**src/rtl/fetch_pkg.sv**
```systemverilog
// Shared definitions for the instruction fetch queue: the NOP word shown when
// the queue is empty, the default boot address, the request FSM states and the
// {pc, inst} entry layout stored in the ring buffer.
package fetch_pkg;

  localparam logic [31:0] NOP_INST         = 32'h0000_0013;
  localparam logic [31:0] DEFAULT_RESET_PC = 32'h0001_0000;

  typedef enum logic [1:0] {
    IDLE = 2'd0,
    WAIT = 2'd1,
    DROP = 2'd2
  } fetchState_e;

  typedef struct packed {
    logic [31:0] pc;
    logic [31:0] inst;
  } fetchEntry_t;

endpackage

```
**src/rtl/fetch_queue_if.sv**
```systemverilog
// Bundle of the fetch queue's memory-side and pipeline-side signals.
// The master modport is the fetch queue itself; the slave modport is the
// environment (instruction memory plus IF stage).
interface fetch_queue_if;

  logic        o_imemReq;
  logic [31:0] o_imemAddr;
  logic        i_imemAck;
  logic [31:0] i_imemData;
  logic        o_valid;
  logic [31:0] o_inst;
  logic [31:0] o_pc;
  logic        i_stall;
  logic        i_redirect;
  logic [31:0] i_redirectPC;

  modport master (
    output o_imemReq, o_imemAddr, o_valid, o_inst, o_pc,
    input  i_imemAck, i_imemData, i_stall, i_redirect, i_redirectPC
  );

  modport slave (
    input  o_imemReq, o_imemAddr, o_valid, o_inst, o_pc,
    output i_imemAck, i_imemData, i_stall, i_redirect, i_redirectPC
  );

endinterface

```
**src/rtl/fq_ring_buffer.sv**
```systemverilog
// Ring buffer of DEPTH fetch entries with push, pop and a clear that wins over
// both. DEPTH must be a power of two so the pointers wrap on their own.
module fq_ring_buffer
  import fetch_pkg::*;
#(
  parameter int DEPTH = 4
) (
  input  logic                   clk,
  input  logic                   rst_n,
  input  logic                   push_i,
  input  fetchEntry_t            pushEntry_i,
  input  logic                   pop_i,
  input  logic                   clear_i,
  output logic [$clog2(DEPTH):0] count_o,
  output fetchEntry_t            head_o
);

  localparam int PW = $clog2(DEPTH);
  localparam logic [PW-1:0] PTR_ONE = PW'(1);
  localparam logic [PW:0]   CNT_ONE = (PW + 1)'(1);

  fetchEntry_t     mem_q [DEPTH];
  logic [PW-1:0]   head_q;
  logic [PW-1:0]   tail_q;
  logic [PW:0]     count_q;

  // Pointer and occupancy bookkeeping; clear empties the queue in one cycle.
  always_ff @(posedge clk or negedge rst_n) begin
    if (!rst_n) begin
      head_q  <= '0;
      tail_q  <= '0;
      count_q <= '0;
    end else if (clear_i) begin
      head_q  <= '0;
      tail_q  <= '0;
      count_q <= '0;
    end else begin
      if (push_i) tail_q <= tail_q + PTR_ONE;
      if (pop_i)  head_q <= head_q + PTR_ONE;
      if (push_i && !pop_i)      count_q <= count_q + CNT_ONE;
      else if (!push_i && pop_i) count_q <= count_q - CNT_ONE;
    end
  end

  // Entry storage; contents are only meaningful below the occupancy count.
  always_ff @(posedge clk) begin
    if (push_i && !clear_i) mem_q[tail_q] <= pushEntry_i;
  end

  assign count_o = count_q;
  assign head_o  = mem_q[head_q];

endmodule

```
**src/rtl/fetch_queue.sv**
```systemverilog
// Instruction fetch queue: issues one outstanding word fetch at a time into a
// slot reserved in the ring buffer, and presents the oldest word to the IF
// stage. Control-flow redirects flush the queue and discard any response
// still in flight.
// Optional feature macro: FETCH_QUEUE_BYPASS_EN (empty-queue bypass of the
// returning word straight to the IF stage in the ack cycle).
module fetch_queue
  import fetch_pkg::*;
#(
  parameter int          DEPTH    = 4,
  parameter logic [31:0] RESET_PC = DEFAULT_RESET_PC
) (
  input  logic           clk,
  input  logic           reset_x,
  fetch_queue_if.master  bus
);

  localparam int CW = $clog2(DEPTH) + 1;
  localparam logic [CW-1:0] DEPTH_C = CW'(DEPTH);
  localparam logic [CW-1:0] CNT_ONE = CW'(1);

  fetchState_e   state_q;
  logic [31:0]   fetchPc_q;
  logic [CW-1:0] count;
  logic [CW-1:0] countNext;
  fetchEntry_t   headEntry;
  fetchEntry_t   pushEntry;
  logic [31:0]   redirectTarget;
  logic          ackWait;
  logic          bypass;
  logic          outValid;
  logic          push;
  logic          bufPop;
  logic          empty;

  assign empty          = (count == '0);
  assign redirectTarget = bus.i_redirectPC & 32'hFFFF_FFFC;
  assign ackWait        = (state_q == WAIT) && bus.i_imemAck && !bus.i_redirect;

`ifdef FETCH_QUEUE_BYPASS_EN
  assign bypass = ackWait && empty;
`else
  assign bypass = 1'b0;
`endif

  assign outValid  = (!empty || bypass) && !bus.i_redirect;
  assign bufPop    = outValid && !bus.i_stall && !empty;
  assign push      = ackWait && !(bypass && !bus.i_stall);
  assign pushEntry = '{pc: fetchPc_q, inst: bus.i_imemData};

  // Occupancy after this cycle's push/pop, used to decide whether the next slot is free.
  always_comb begin
    countNext = count;
    if (push && !bufPop)      countNext = count + CNT_ONE;
    else if (!push && bufPop) countNext = count - CNT_ONE;
  end

  fq_ring_buffer #(.DEPTH(DEPTH)) u_ring (
    .clk         (clk),
    .rst_n       (reset_x),
    .push_i      (push),
    .pushEntry_i (pushEntry),
    .pop_i       (bufPop),
    .clear_i     (bus.i_redirect),
    .count_o     (count),
    .head_o      (headEntry)
  );

  // Request FSM and fetch address: a request only starts when a slot is reserved.
  always_ff @(posedge clk or negedge reset_x) begin
    if (!reset_x) begin
      state_q   <= IDLE;
      fetchPc_q <= RESET_PC;
    end else begin
      case (state_q)
        IDLE: begin
          if (bus.i_redirect) begin
            state_q   <= WAIT;
            fetchPc_q <= redirectTarget;
          end else if (count < DEPTH_C) begin
            state_q <= WAIT;
          end
        end
        WAIT: begin
          if (bus.i_redirect) begin
            fetchPc_q <= redirectTarget;
            state_q   <= bus.i_imemAck ? WAIT : DROP;
          end else if (bus.i_imemAck) begin
            fetchPc_q <= fetchPc_q + 32'd4;
            state_q   <= (countNext < DEPTH_C) ? WAIT : IDLE;
          end
        end
        DROP: begin
          if (bus.i_redirect) fetchPc_q <= redirectTarget;
          if (bus.i_imemAck)  state_q   <= WAIT;
        end
        default: state_q <= IDLE;
      endcase
    end
  end

  assign bus.o_imemReq  = (state_q == WAIT);
  assign bus.o_imemAddr = fetchPc_q;
  assign bus.o_valid    = outValid;
  assign bus.o_inst     = !empty ? headEntry.inst : (bypass ? bus.i_imemData : NOP_INST);
  assign bus.o_pc       = !empty ? headEntry.pc   : (bypass ? fetchPc_q      : 32'h0);

endmodule
```
**src/flat_wrapper.sv**
```systemverilog
// flat-port wrapper written by rule: the top's interface ports become plain ports
module fetch_queue_flat import fetch_pkg::*;
#(
  parameter int          DEPTH    = 4,
  parameter logic [31:0] RESET_PC = DEFAULT_RESET_PC
)
  (clk, reset_x, bus_o_imemReq, bus_o_imemAddr, bus_o_valid, bus_o_inst, bus_o_pc, bus_i_imemAck, bus_i_imemData, bus_i_stall, bus_i_redirect, bus_i_redirectPC);
  fetch_queue_if bus_i ();
  input  logic clk;
  input  logic reset_x;
  output wire logic [$bits(bus_i.o_imemReq)-1:0] bus_o_imemReq;
  output wire logic [$bits(bus_i.o_imemAddr)-1:0] bus_o_imemAddr;
  output wire logic [$bits(bus_i.o_valid)-1:0] bus_o_valid;
  output wire logic [$bits(bus_i.o_inst)-1:0] bus_o_inst;
  output wire logic [$bits(bus_i.o_pc)-1:0] bus_o_pc;
  input wire logic [$bits(bus_i.i_imemAck)-1:0] bus_i_imemAck;
  input wire logic [$bits(bus_i.i_imemData)-1:0] bus_i_imemData;
  input wire logic [$bits(bus_i.i_stall)-1:0] bus_i_stall;
  input wire logic [$bits(bus_i.i_redirect)-1:0] bus_i_redirect;
  input wire logic [$bits(bus_i.i_redirectPC)-1:0] bus_i_redirectPC;
  assign bus_o_imemReq = bus_i.o_imemReq;
  assign bus_o_imemAddr = bus_i.o_imemAddr;
  assign bus_o_valid = bus_i.o_valid;
  assign bus_o_inst = bus_i.o_inst;
  assign bus_o_pc = bus_i.o_pc;
  assign bus_i.i_imemAck = bus_i_imemAck;
  assign bus_i.i_imemData = bus_i_imemData;
  assign bus_i.i_stall = bus_i_stall;
  assign bus_i.i_redirect = bus_i_redirect;
  assign bus_i.i_redirectPC = bus_i_redirectPC;
  fetch_queue #(.DEPTH(DEPTH), .RESET_PC(RESET_PC)) u_core (.clk(clk), .reset_x(reset_x), .bus(bus_i));
endmodule
```
**config.mk**
```make
export PLATFORM = ihp-sg13g2
export DESIGN_NAME = fetch_queue_flat
export DESIGN_NICKNAME = d
export VERILOG_FILES = /design/src/rtl/fetch_pkg.sv /design/src/rtl/fetch_queue_if.sv /design/src/rtl/fq_ring_buffer.sv /design/src/rtl/fetch_queue.sv /design/src/flat_wrapper.sv
export SDC_FILE = /design/constraint.sdc
export NUM_CORES = 1
export LEC_CHECK = 0
export BUFFER_PORTS_ARGS = -buffer_cell sg13g2_buf_4
export CAP_MARGIN = 20
export CORE_AREA = 24 24 232 235
export DETAILED_ROUTE_END_ITERATION = 16
export DIE_AREA = 0 0 256 259
export PLACE_DENSITY = 0.86
export SLEW_MARGIN = 20
export SYNTH_ARGS = -nofsm -noshare
export SYNTH_HDL_FRONTEND = slang
export SYNTH_SLANG_ARGS = --single-unit
```
**constraint.sdc**
```tcl
create_clock -name clk -period 1.49 [get_ports clk]
set_input_delay 0.149 -clock clk [delete_from_list [all_inputs] [get_ports clk]]
set_output_delay 0.149 -clock clk [all_outputs]
set_load 0.01 [all_outputs]
```
=== Yosys cells after proc, flatten, opt, wreduce, memory -nomap -nowiden ===
Memory sizes are Yosys's and may differ from the RTL's.
Cells that the tools add are included.
W data, S select, Z words.

* $add $sub $neg: 5
* Order comparisons: 2
* Eq/ne operators: 6
* Multiplexer cells: 23
* Reductions and logical operators: 21

{| class="wikitable"
|+ Operators by type and width
! operator !! count
|-
| $mux W32 || 5
|-
| $pmux W32 S2 || 1
|-
| $add A32 B3 Y32 const B || 1
|-
| $mux W2 || 10
|-
| $mux W3 || 3
|-
| $logic_and A1 B1 Y1 || 8
|-
| $lt A3 B3 Y1 const B || 2
|-
| $pmux W2 S3 || 1
|-
| $reduce_and A3 Y1 || 2
|-
| $reduce_bool A2 Y1 || 3
|-
| $logic_not A1 Y1 || 5
|-
| $add A2 B1 Y2 const B || 2
|-
| $add A3 B1 Y3 const B || 1
|-
| $logic_not A3 Y1 || 1
|-
| $mux W1 || 3
|-
| $ne A3 B1 Y1 const B || 1
|-
| $ne A3 B2 Y1 const B || 1
|-
| $sub A3 B1 Y3 const B || 1
|-
| $eq A2 B1 Y1 const B || 1
|-
| $eq A2 B2 Y1 const B || 1
|-
| $logic_not A2 Y1 || 1
|-
| $ne A2 B1 Y1 const B || 1
|-
| $ne A2 B2 Y1 const B || 1
|-
| $reduce_or A2 Y1 || 1
|}

* Flip-flop bits (word level): 41
* Memory bits (writable): 256
* Input bits: 69
* Output and inout bits: 98
* Memories kept: 1

{| class="wikitable"
|+ Memories
! memory !! words !! width !! rd ports !! clocked after Yosys merged registers in !! wr ports !! RTL line !! RTL
|-
| u_core.u_ring.mem_q || 4 || 64 || 1 || 0 || 1 || fq_ring_buffer.sv:22 || <nowiki>fetchEntry_t mem_q [DEPTH];</nowiki>
|}

=== Logic depth before layout (Yosys ltp) ===
Gate-level depths: netlist (run 1).

* Depth in word-level cells: 13
* Depth in mapped cells: 8

=== Hierarchy ===
Synthesis (run 1) repeated with hierarchy kept, for this count alone.

* Cell total of the unflattened synthesis: 1018
* Area, all modules: 26462.5 µm²

{| class="wikitable"
|+ Modules (own cells, without submodules)
! module !! instances !! cells an instance !! area each (µm²) !! sequential area each (µm²)
|-
| fq_ring_buffer || 1 || 662 || 21709.3 || 12884.1
|-
| fetch_queue || 1 || 356 || 4753.2 || 1567.6
|}

=== Worst setup path after synthesis (run 1) ===
No wires, ideal clock.

* Path kind: register -> register
* Start: reg u_core.fetchPc_q[7] (netlist: u_core.bus.o_imemAddr[7])
* End: reg u_core.fetchPc_q[28] (netlist: u_core.bus.o_imemAddr[28])
* Setup time: 0.138 ns
* Data arrival time: 1.204 ns
* Data required time: 1.352 ns
* Slack: 0.148 ns
* Stages on the path, launching flop included: 7
* Buffers on the path: 1
* Period minus slack after synthesis: 1.342 ns
* Cells stage by stage: dfrbpq_1 buf_8 nand4_1 nor4_2 nand4_1 a21o_1 a221oi_1

* Word-level cells in the longest chain between the ends: 4

{| class="wikitable"
|+ RTL lines
! item !! RTL line !! RTL
|-
| start: declaration || fetch_queue.sv:23 || <nowiki>logic [31:0] fetchPc_q;</nowiki>
|-
| start signal: assignment || fetch_queue.sv:79 || <nowiki>fetchPc_q <= redirectTarget;</nowiki>
|-
| start signal: assignment || fetch_queue.sv:86 || <nowiki>fetchPc_q <= redirectTarget;</nowiki>
|-
| start signal: assignment || fetch_queue.sv:89 || <nowiki>fetchPc_q <= fetchPc_q + 32'd4;</nowiki>
|-
| $add A32 B3 Y32 || fetch_queue.sv:89 ||
|-
| $mux W32 || fetch_queue.sv:88 || <nowiki>end else if (bus.i_imemAck) begin</nowiki>
|-
| $mux W32 || fetch_queue.sv:85 || <nowiki>if (bus.i_redirect) begin</nowiki>
|-
| $pmux W32 S2 || fetch_queue.sv:75 || <nowiki>case (state_q)</nowiki>
|}

Every way passes these cells. The select of a mux whose other input is x is not followed.
A chain may end at the register's enable or synchronous reset.

=== Worst setup path after layout (run 1) ===
* Start: reg u_core.u_ring.head_q[0]
* End: out bus_o_pc[15]

* Word-level cells in the longest chain between the ends: 2

{| class="wikitable"
|+ RTL lines
! item !! RTL line !! RTL
|-
| start: declaration || fq_ring_buffer.sv:23 || <nowiki>logic [PW-1:0] head_q;</nowiki>
|-
| start signal: assignment || fq_ring_buffer.sv:39 || <nowiki>if (pop_i) head_q <= head_q + PTR_ONE;</nowiki>
|-
| $mem_v2 Z4 W64 || - ||
|-
| $mux W32 || fetch_queue.sv:106 || <nowiki>assign bus.o_pc = !empty ? headEntry.pc : (bypass ? fetchPc_q : 32'h0);</nowiki>
|-
| end: declaration || flat_wrapper.sv:15 || <nowiki>output wire logic [$bits(bus_i.o_pc)-1:0] bus_o_pc;</nowiki>
|}

Every way passes these cells.

==> flow_metrics.tcl, run 1 <==
set metrics [dict create \
    outcome "finished clean" \
    postRouteAntennaNets 0 \
    setup_violations 0 \
    avgSynthCellArea_um2 24.2 \
    end_kind "output port" \
    seq_power_share_pct 53.7 \
    ys_ff_latch 287 \
    holdPathStages 2 \
    initial_core_util_pct 57.4 \
    synth_cell_type_count 32 \
    finalSetupTns_ns 0 \
    antenna_found_initial 0 \
    rr_endpoint "u_core.bus.o_imemAddr[20]$_DFFE_PN0P_" \
    dpl_cell_area_mm2 0.0295 \
    clk_pin_slew_ns 0.03 \
    wl_per_cell_um 31.6 \
    yosysWarnings 1 \
    worstSetupStartpointType "register" \
    rrSetupSlack_ns 0.10 \
    grt_max_degree 9 \
    setup_ws_ns 0.0831 \
    path_class "register to output port" \
    synthCells 1026 \
    cts_sinks 287 \
    skew_ns 0.00999 \
    cts-root-buf "buf_8" \
    min_from "bus_i_imemData[9]" \
    utilization_pct 73.3 \
    finalPower_mw 27.5 \
    nFillCells 1670 \
    drt-initial-drc-count 446 \
    fp.coreArea_mm2 0.0432 \
    cts_tree "built" \
    fmax_mhz 711 \
    worst_pin_slew_ns 0.359 \
    first_pass_iters 5 \
    critPathRequiredTime_ns 1.34 \
    crit_start "u_core.u_ring.head_q[0]$_DFFE_PN0P_" \
    n_antenna_cell 0 \
    num_rows 55 \
    p_int_mw 21.9 \
    grt-ovfl-total 0 \
    r2r_cells 6 \
    switching_power_mw 5.55 \
    dieWidth_um 256 \
    wl_mm 48.5 \
    final_nets 1602 \
    holdWs_ns 0.0443 \
    p_comb_share_pct 22.4 \
    drv_fanout 0 \
    grt_pass1_vias 10016 \
    cp.arrival_ns 1.26 \
    syn2layout_area_growth_pct 27.8 \
    p_sw_share_pct 20.2 \
    wl_metal2_mm 26.4 \
    dieArea_mm2 0.0663 \
    dr_total_vias 9204 \
    final_area_mm2 0.0317 \
    syn_area_mm2 0.0248 \
    tap_cells 0 \
    wl_metal4_mm 1.06 \
    insertion_delay_ns 0.31 \
    final_common_cell "dfrbpq_1" \
    rsz0062_at_grt "false" \
    clockBufferDepth 3 \
    final-hold-violation-count 0 \
    h-tree-depth 3 \
    pre_cts_ws_ns 0.0711 \
    p_leak_nw 994 \
    layout_min_cycle_time_ns 1.41 \
    rr_startpoint "u_core.state_q[0]$_DFFE_PN0P_" \
    ios 167 \
    dp.cells 1482 \
    slew_violations 0 \
    track_usage_pct 9.65 \
    port_buffers 160 \
    layout_common_cells "dfrbpq_1 (285), mux2_1 (249), tiehi (248)" \
    powerDensity_mw_per_mm2 867 \
    cap_violations 0 \
    critical_path.max_fanout 8 \
    stdcell_count 1536 \
    grt_pass1_wl_mm 74.1 \
    maxSlewHeadroom_pct 85.7 \
    viasPerCell 5.99 \
    dp_hpwl_mm 37.2 \
    cts-buffers-inserted 45 \
    wl_metal3_mm 21.1 \
    irDropWorstVdd_v 0.0109 \
    ys_seq_area_share_pct 56.7 \
    drive_above_1_share_pct 18.7 \
    hold_path_end "u_core.u_ring.mem_q[2][9]$_DFFE_PP_" \
    gp_congestion 0.553 \
    drc 0 \
    dieHeight_um 259 \
    hold_path_class "input port to register" \
    clkPwrFrac_pct 23.9 \
    post-route-period-util_pct 94.4 \
]
==> worst max-delay path, cell delays in order (launching register included) <==
cell and delay [ns]:
dfrbpq_2 0.20, buf_8 0.09, buf_4 0.17, mux4_1 0.18
nor2b_1 0.17, buf_4 0.14
==> what timing repair did <==
item	in CTS	in global routing
gates resized for setup	13	24
setup buffers	0	3
endpoints found under the hold margin	1	0
hold buffers	1	0
setup endpoints to repair	33	92
pin swaps	0	3
==> metal layers <==
| layer | global-route usage (%) | vias to the layer above | share of wire (%) |
|---|---|---|---|
| Metal1 | - | 4758 | - |
| Metal2 | 24.4 | 4262 | 54 |
| Metal3 | 15.2 | 184 | 43 |
| Metal4 | 0.0731 | 0 | 2.2 |
| Metal5 | 0 | - | 0 |
==> cell type report <==
| class | instances | area, um2 | area share [%] |
|---|---|---|---|
| multi-input cells | 611 | 9780 | 30.9 |
| clock inverters | 1 | 5.44 | 0.0172 |
| tie cells | 252 | 1830 | 5.77 |
| inverters | 16 | 87.1 | 0.275 |
| flip-flops and latches | 287 | 14100 | 44.4 |
| clock buffers | 49 | 2030 | 6.39 |
| repair buffers | 320 | 3900 | 12.3 |
==> power by group through the flow <==
stage / Sequential (mW) / Clock, mW / Combinational, mW
floorplan: 14.4 / 0 / 4.02
global placement: 14.7 / 0 / 5.88
detailed placement: 14.8 / 0 / 6.01
CTS: 14.7 / 6.58 / 6.11
global route: 14.9 / 6.86 / 6.64
finish: 14.8 / 6.57 / 6.16
==> how the worst max path moves through the flow <==
stage	endpoint	slack, ns	cells past startpoint
3_5_place_dp	u_core.bus.o_imemAddr[11]$_DFFE_PN0P_	0.07	9
3_3_place_gp	u_core.u_ring.mem_q[2][55]$_DFFE_PP_	0.10	7
2_1_floorplan	u_core.bus.o_imemAddr[28]$_DFFE_PN0P_	0.15	6
5_1_grt	bus_o_pc[30]	0.001	5
4_1_cts	bus_o_pc[15]	0.003	5
6_report	bus_o_pc[15]	0.08	5
==> flip-flops by register name (all words and copies together) (netlist names) <==
register,count
u_core.bus.o_imemAddr,30
u_core.state_q,2
u_core.u_ring.count_o,3
u_core.u_ring.head_q,2
u_core.u_ring.mem_q,248
u_core.u_ring.tail_q,2
==> synthesized netlist by cell type <==
master / number / share of area, %
nand3_1: 17 / 0.62
or4_1: 2 / 0.12
nor3_1: 17 / 0.62
and4_1: 5 / 0.29
nor4_2: 1 / 0.088
nor2b_1: 63 / 2.3
nand2b_1: 4 / 0.15
buf_4: 5 / 0.29
buf_1: 78 / 2.3
tiehi: 1 / 0.029
a21o_1: 6 / 0.31
or2_1: 7 / 0.26
and2_1: 11 / 0.40
xnor2_1: 4 / 0.23
nand2_1: 21 / 0.61
nand3b_1: 6 / 0.31
o21ai_1: 33 / 1.2
mux4_1: 62 / 9.5
a21oi_1: 23 / 0.84
xor2_1: 1 / 0.059
a221oi_1: 6 / 0.35
a22oi_1: 12 / 0.52
and3_1: 8 / 0.41
dfrbpq_1: 287 / 57
nor4_1: 5 / 0.22
tielo: 1 / 0.029
mux2_1: 249 / 18
nor2_1: 34 / 0.99
buf_2: 26 / 0.95
nand4_1: 14 / 0.61
buf_8: 1 / 0.095
inv_1: 16 / 0.35
==> cell families (layout without fill, tap and decap cells) <==
group	Yosys count	after routing	synth area share (%)
other	2	252	0.0585
and+or+nand+nor	215	215	8.01
AOI/OAI and AO/OA	80	80	3.23
muxes	311	311	27.7
xor gates and xnor gates	5	5	0.293
buffers and inverters	126	386	3.97
DFF	287	287	56.7
No activity file was read; power rests on OpenSTA's default activity.
==> run 2: changes to the inputs <==
Settings changed: CORE_AREA 24 24 232 235 to 24 24 231 234, CTS_BUF_LIST set to sg13g2_buf_4, DIE_AREA 0 0 256 259 to 0 0 255 258, PLACE_DENSITY 0.86 to 0.87.
==> run 2 against run 1 <==
Compared with the run above:
- non-clock buffer count is 64 higher
- critical path depth stayed put
- global-route usage about the same
- clock skew decreased by 0.0023 ns
- final cell count up 6.4%
- sequential cell count did not move
- clock power is 50% lower
- fmax decreased by 4.2%
- hold slack lost 0.012 ns
- register-to-register slack got worse by 0.05 ns
==> flow_metrics.tcl, run 2 (synthesis results as in run 1) <==
set metrics [dict create \
    wl_per_cell_um 30.4 \
    setup_ws_ns 0.0207 \
    worstSetupStartpointType "register" \
    n_antenna_cell 0 \
    dieHeight_um 258 \
    clk_pin_slew_ns 0.05 \
    finalSetupTns_ns 0 \
    syn2layout_area_growth_pct 29.4 \
    finalPower_mw 24.7 \
    drc 0 \
    initial_core_util_pct 58.7 \
    grt-ovfl-total 0 \
    largest-register "u_core.u_ring.mem_q" \
    worst_pin_slew_ns 0.325 \
    grt_pass1_wl_mm 74.1 \
    post-route-period-util_pct 98.6 \
    port_buffers 160 \
    nFillCells 1530 \
    critPathRequiredTime_ns 1.34 \
    skew_ns 0.00767 \
    drt-initial-drc-count 444 \
    grt_max_degree 9 \
    dpl_cell_area_mm2 0.0295 \
    ios 167 \
    outcome "finished clean" \
    powerDensity_mw_per_mm2 768 \
    viasPerCell 5.85 \
    cts-root-buf "buf_4" \
    wl_mm 49.7 \
    layout_common_cells "dfrbpq_1 (283), mux2_1 (249), tiehi (248)" \
    drv_fanout 0 \
    pre_cts_ws_ns 0.0817 \
    end_kind "output port" \
    dp_hpwl_mm 36.9 \
    final_nets 1677 \
    maxSlewHeadroom_pct 87.0 \
    utilization_pct 76.0 \
    dp.cells 1482 \
    first_pass_iters 4 \
    p_leak_nw 911 \
    path_class "register to output port" \
    holdWs_ns 0.0318 \
    slew_violations 0 \
    final-hold-violation-count 0 \
    insertion_delay_ns 0.40 \
    layout_min_cycle_time_ns 1.47 \
    h-tree-depth 3 \
    rsz0062_at_grt "true" \
    cap_violations 0 \
    dieArea_mm2 0.0658 \
    cts_tree "built" \
    track_usage_pct 9.70 \
    stdcell_count 1634 \
    postRouteAntennaNets 0 \
    final_area_mm2 0.0321 \
    cts-buffers-inserted 56 \
    cp.arrival_ns 1.32 \
    grt_pass1_vias 10072 \
    antenna_found_initial 0 \
    final_common_cell "dfrbpq_1" \
    gp_congestion 0.557 \
    irDropWorstVdd_v 0.00955 \
    clockBufferDepth 3 \
    dr_total_vias 9558 \
    largest_reg_flops 248 \
    critical_path.max_fanout 8 \
    setup_violations 0 \
    num_rows 54 \
    cts_sinks 287 \
    drive_above_1_share_pct 21.2 \
    tap_cells 0 \
    hold_path_class "input port to register" \
    dieWidth_um 255 \
    fp.coreArea_mm2 0.0422 \
    fmax_mhz 681 \
]
## run 2: changes by cell type in the layout (fill, tap and decap cells not counted), sizes merged
cell	delta
buf	+13
inv	+26
dlygate4sd3	+59
## run 2: critical path: stages, from the launching register on
cell and delay [ns]:
dfrbpq_2 0.23, buf_8 0.12, buf_8 0.12, mux4_1 0.27, nor2b_2 0.10, buf_4 0.08
## run 2: final cells by class
| class | instances | area (um2) | share of cell area (%) |
|---|---|---|---|
| Clock buffer | 57 | 827 | 2.58 |
| Inverter | 16 | 87.1 | 0.271 |
| Sequential cell | 287 | 14100 | 43.8 |
| Multi-Input combinational cell | 611 | 9910 | 30.9 |
| Timing Repair Buffer | 384 | 5230 | 16.3 |
| Tie cell | 252 | 1830 | 5.70 |
| Clock inverter | 27 | 154 | 0.480 |
## run 2: where the power goes
part	switching, mW	total (mW)	internal, mW
combinational	2.49	6.69	4.20
clock	1.80	3.27	1.47
sequential	0.969	14.7	13.7
total	5.26	24.7	19.4
## run 2: worst paths after layout
path	startpoint	endpoint	slack (ns)	cells past startpoint
min in group asynchronous	reset_x	u_core.state_q[1]$_DFFE_PN0P_	0.36	2
hold reg to reg	u_core.u_ring.mem_q[2][61]$_DFFE_PP_	u_core.u_ring.mem_q[2][61]$_DFFE_PP_	0.32	1
setup reg to reg	u_core.bus.o_imemAddr[7]$_DFFE_PN0P_	u_core.bus.o_imemAddr[28]$_DFFE_PN0P_	0.05	5
max in group asynchronous	reset_x	u_core.bus.o_imemAddr[22]$_DFFE_PN0P_	0.69	4
setup / recovery	u_core.u_ring.head_q[0]$_DFFE_PN0P_	bus_o_inst[18]	0.02	5
hold / removal	bus_i_redirectPC[15]	u_core.bus.o_imemAddr[15]$_DFFE_PN0P_	0.03	3
## run 2: layer usage
metal	up-vias	part of all wire, %	global-route usage (%)	wire (um)
Metal1	4932	-	-	-
Metal2	4428	56	24.9	27600
Metal3	198	42	14.9	21100
Metal4	0	1.9	0.107	954
Metal5	-	0	0	0
## run 2: what timing repair did
item | in CTS | in global routing
endpoints found under the hold margin | 156 | 1
hold buffers | 59 | 1
setup endpoints to repair | 62 | 92
gates resized for setup | 37 | 81
pin swaps | 0 | 3
setup buffers | 0 | 8
gates cloned | 0 | 0
==> run 3: changes to the inputs <==
Settings changed: SETUP_SLACK_MARGIN set to 0.5.
==> run 3 against run 2 <==
Compared with the run above:
- the run now ends with setup timing unresolved
- sequential power about the same
- core utilization is 11 points higher
- setup slack got worse by 0.058 ns
- routed wire length rose by 52%
- critical endpoint is now u_core.bus.o_imemAddr[20]$_DFFE_PN0P_
- highest routed layer is now Metal5
==> flow_metrics.tcl, run 3 (synthesis results as in run 1) <==
set metrics [dict create \
    outcome "finished with violations" \
    violations "setup timing" \
    drt-initial-drc-count 1071 \
    port_buffers 160 \
    gp_congestion 0.558 \
    largest_reg_flops 248 \
    p_leak_nw 805 \
    slew_violations 0 \
    cap_violations 0 \
    final_nets 1817 \
    cp.arrival_ns 1.82 \
    skew_ns 0.0382 \
    clockBufferDepth 3 \
    drive_above_1_share_pct 31.1 \
    track_usage_pct 11.8 \
    seqCellArea_mm2 0.0141 \
    critical_path.max_fanout 8 \
    maxSlewHeadroom_pct 86.9 \
    irDropWorstVdd_v 0.0145 \
    cts_sinks 287 \
    layout_common_cells "dfrbpq_1 (255), mux2_1 (249), tiehi (248)" \
    tap_cells 0 \
    stdcell_count 1776 \
    final_area_mm2 0.0368 \
    powerDensity_mw_per_mm2 741 \
    initial_core_util_pct 58.7 \
    ios 167 \
    dp_hpwl_mm 37.1 \
    path_class "register to register" \
    fp.coreArea_mm2 0.0422 \
    viasPerCell 6.84 \
    critPathRequiredTime_ns 1.78 \
    dr_total_vias 12145 \
    n_antenna_cell 0 \
    clk_pin_slew_ns 0.07 \
    hold_path_class "input port to register" \
    cts-buffers-inserted 56 \
    grt_pass1_wl_mm 89.1 \
    largest-register "u_core.u_ring.mem_q" \
    post-route-period-util_pct 102 \
    final_common_cell "dfrbpq_1" \
    end_kind "register" \
    grt_pass1_vias 11160 \
    worst_pin_slew_ns 0.330 \
    rsz0062_at_grt "true" \
    layout_min_cycle_time_ns 1.53 \
    multi_input_area_mm2 0.0101 \
    setup_violations 15 \
    cts_tree "built" \
    postRouteAntennaNets 0 \
    grt-ovfl-total 0 \
    nFillCells 940 \
    insertion_delay_ns 0.42 \
    finalPower_mw 27.2 \
    first_pass_iters 5 \
    fmax_mhz 655 \
    antenna_found_initial 0 \
    h-tree-depth 3 \
    syn2layout_area_growth_pct 48.2 \
    final-hold-violation-count 0 \
    drc 0 \
    wl_mm 75.4 \
    dieWidth_um 255 \
    dieHeight_um 258 \
    dpl_cell_area_mm2 0.0295 \
    setup_ws_ns -0.0371 \
    worstSetupStartpointType "register" \
    wl_per_cell_um 42.5 \
    dp.cells 1479 \
    grt_max_degree 9 \
    dieArea_mm2 0.0658 \
    num_rows 54 \
    cts-root-buf "buf_4" \
    drv_fanout 0 \
    utilization_pct 87.0 \
]
## run 3: critical path, stage by stage (launching register included)
cell and delay [ns]:
dfrbpq_2 0.23, nand4_1 0.14, buf_2 0.12, nor4_2 0.24, buf_8 0.15, buf_16 0.08, nand4_1 0.21, nor3_2 0.16
nor4_2 0.08
## run 3: area by class of cell
| cell class | count | share of cell area [%] |
|---|---|---|
| Sequential cell | 287 | 38.4 |
| Multi-Input combinational cell | 611 | 27.6 |
| Timing Repair Buffer | 524 | 26.1 |
| Tie cell | 252 | 4.98 |
| Clock buffer | 57 | 2.25 |
| Clock inverter | 29 | 0.459 |
| Inverter | 16 | 0.252 |
## run 3: power breakdown
group	internal, mW	switching (mW)	total (mW)
Clock	1.48	2.12	3.60
Combinational	5.31	3.38	8.70
Sequential	13.8	1.18	14.9
Total	20.6	6.69	27.2
## run 3: path summary, 6_finish.rpt
check                                                startpoint                                    end  slack, ns  cells past startpoint
max                        u_core.bus.o_imemAddr[8]$_DFFE_PN0P_  u_core.bus.o_imemAddr[20]$_DFFE_PN0P_      -0.04                      8
min                                               bus_i_imemAck          u_core.state_q[0]$_DFFE_PN0P_       0.05                      4
max reg2reg                u_core.bus.o_imemAddr[8]$_DFFE_PN0P_  u_core.bus.o_imemAddr[20]$_DFFE_PN0P_      -0.04                      8
min reg2reg                 u_core.u_ring.mem_q[3][5]$_DFFE_PP_    u_core.u_ring.mem_q[3][5]$_DFFE_PP_       0.32                      1
max in group asynchronous                               reset_x   u_core.bus.o_imemAddr[3]$_DFFE_PN0P_       0.70                      3
min in group asynchronous                               reset_x    u_core.u_ring.head_q[1]$_DFFE_PN0P_       0.38                      2
## run 3: stage by stage
stage,setup WS (ns),hold WS (ns),setup TNS [ns]
floorplan,0.185,0.205,0
CTS,0.0176,0.00351,0
global placement,0.0818,0.307,0
global route,-0.0979,0.0227,-3.08
detailed placement,0.0422,0.309,0
finish,-0.0371,0.0548,-0.220
## run 3: what timing repair did
action,in CTS,in global routing
pin swaps,43,45
resized for setup,332,179
hold buffers,52,8
hold endpoints to repair,151,8
setup endpoints to repair,371,373
setup buffers,99,52
## run 3: routing by layer
metal | vias up | wire length [um] | global-route usage (%)
Metal2 | 5939 | 38900 | 31.5
Metal4 | 18 | 8690 | 0.593
Metal5 | - | 84 | 0
Metal3 | 971 | 27800 | 16.8
Metal1 | 5217 | - | -
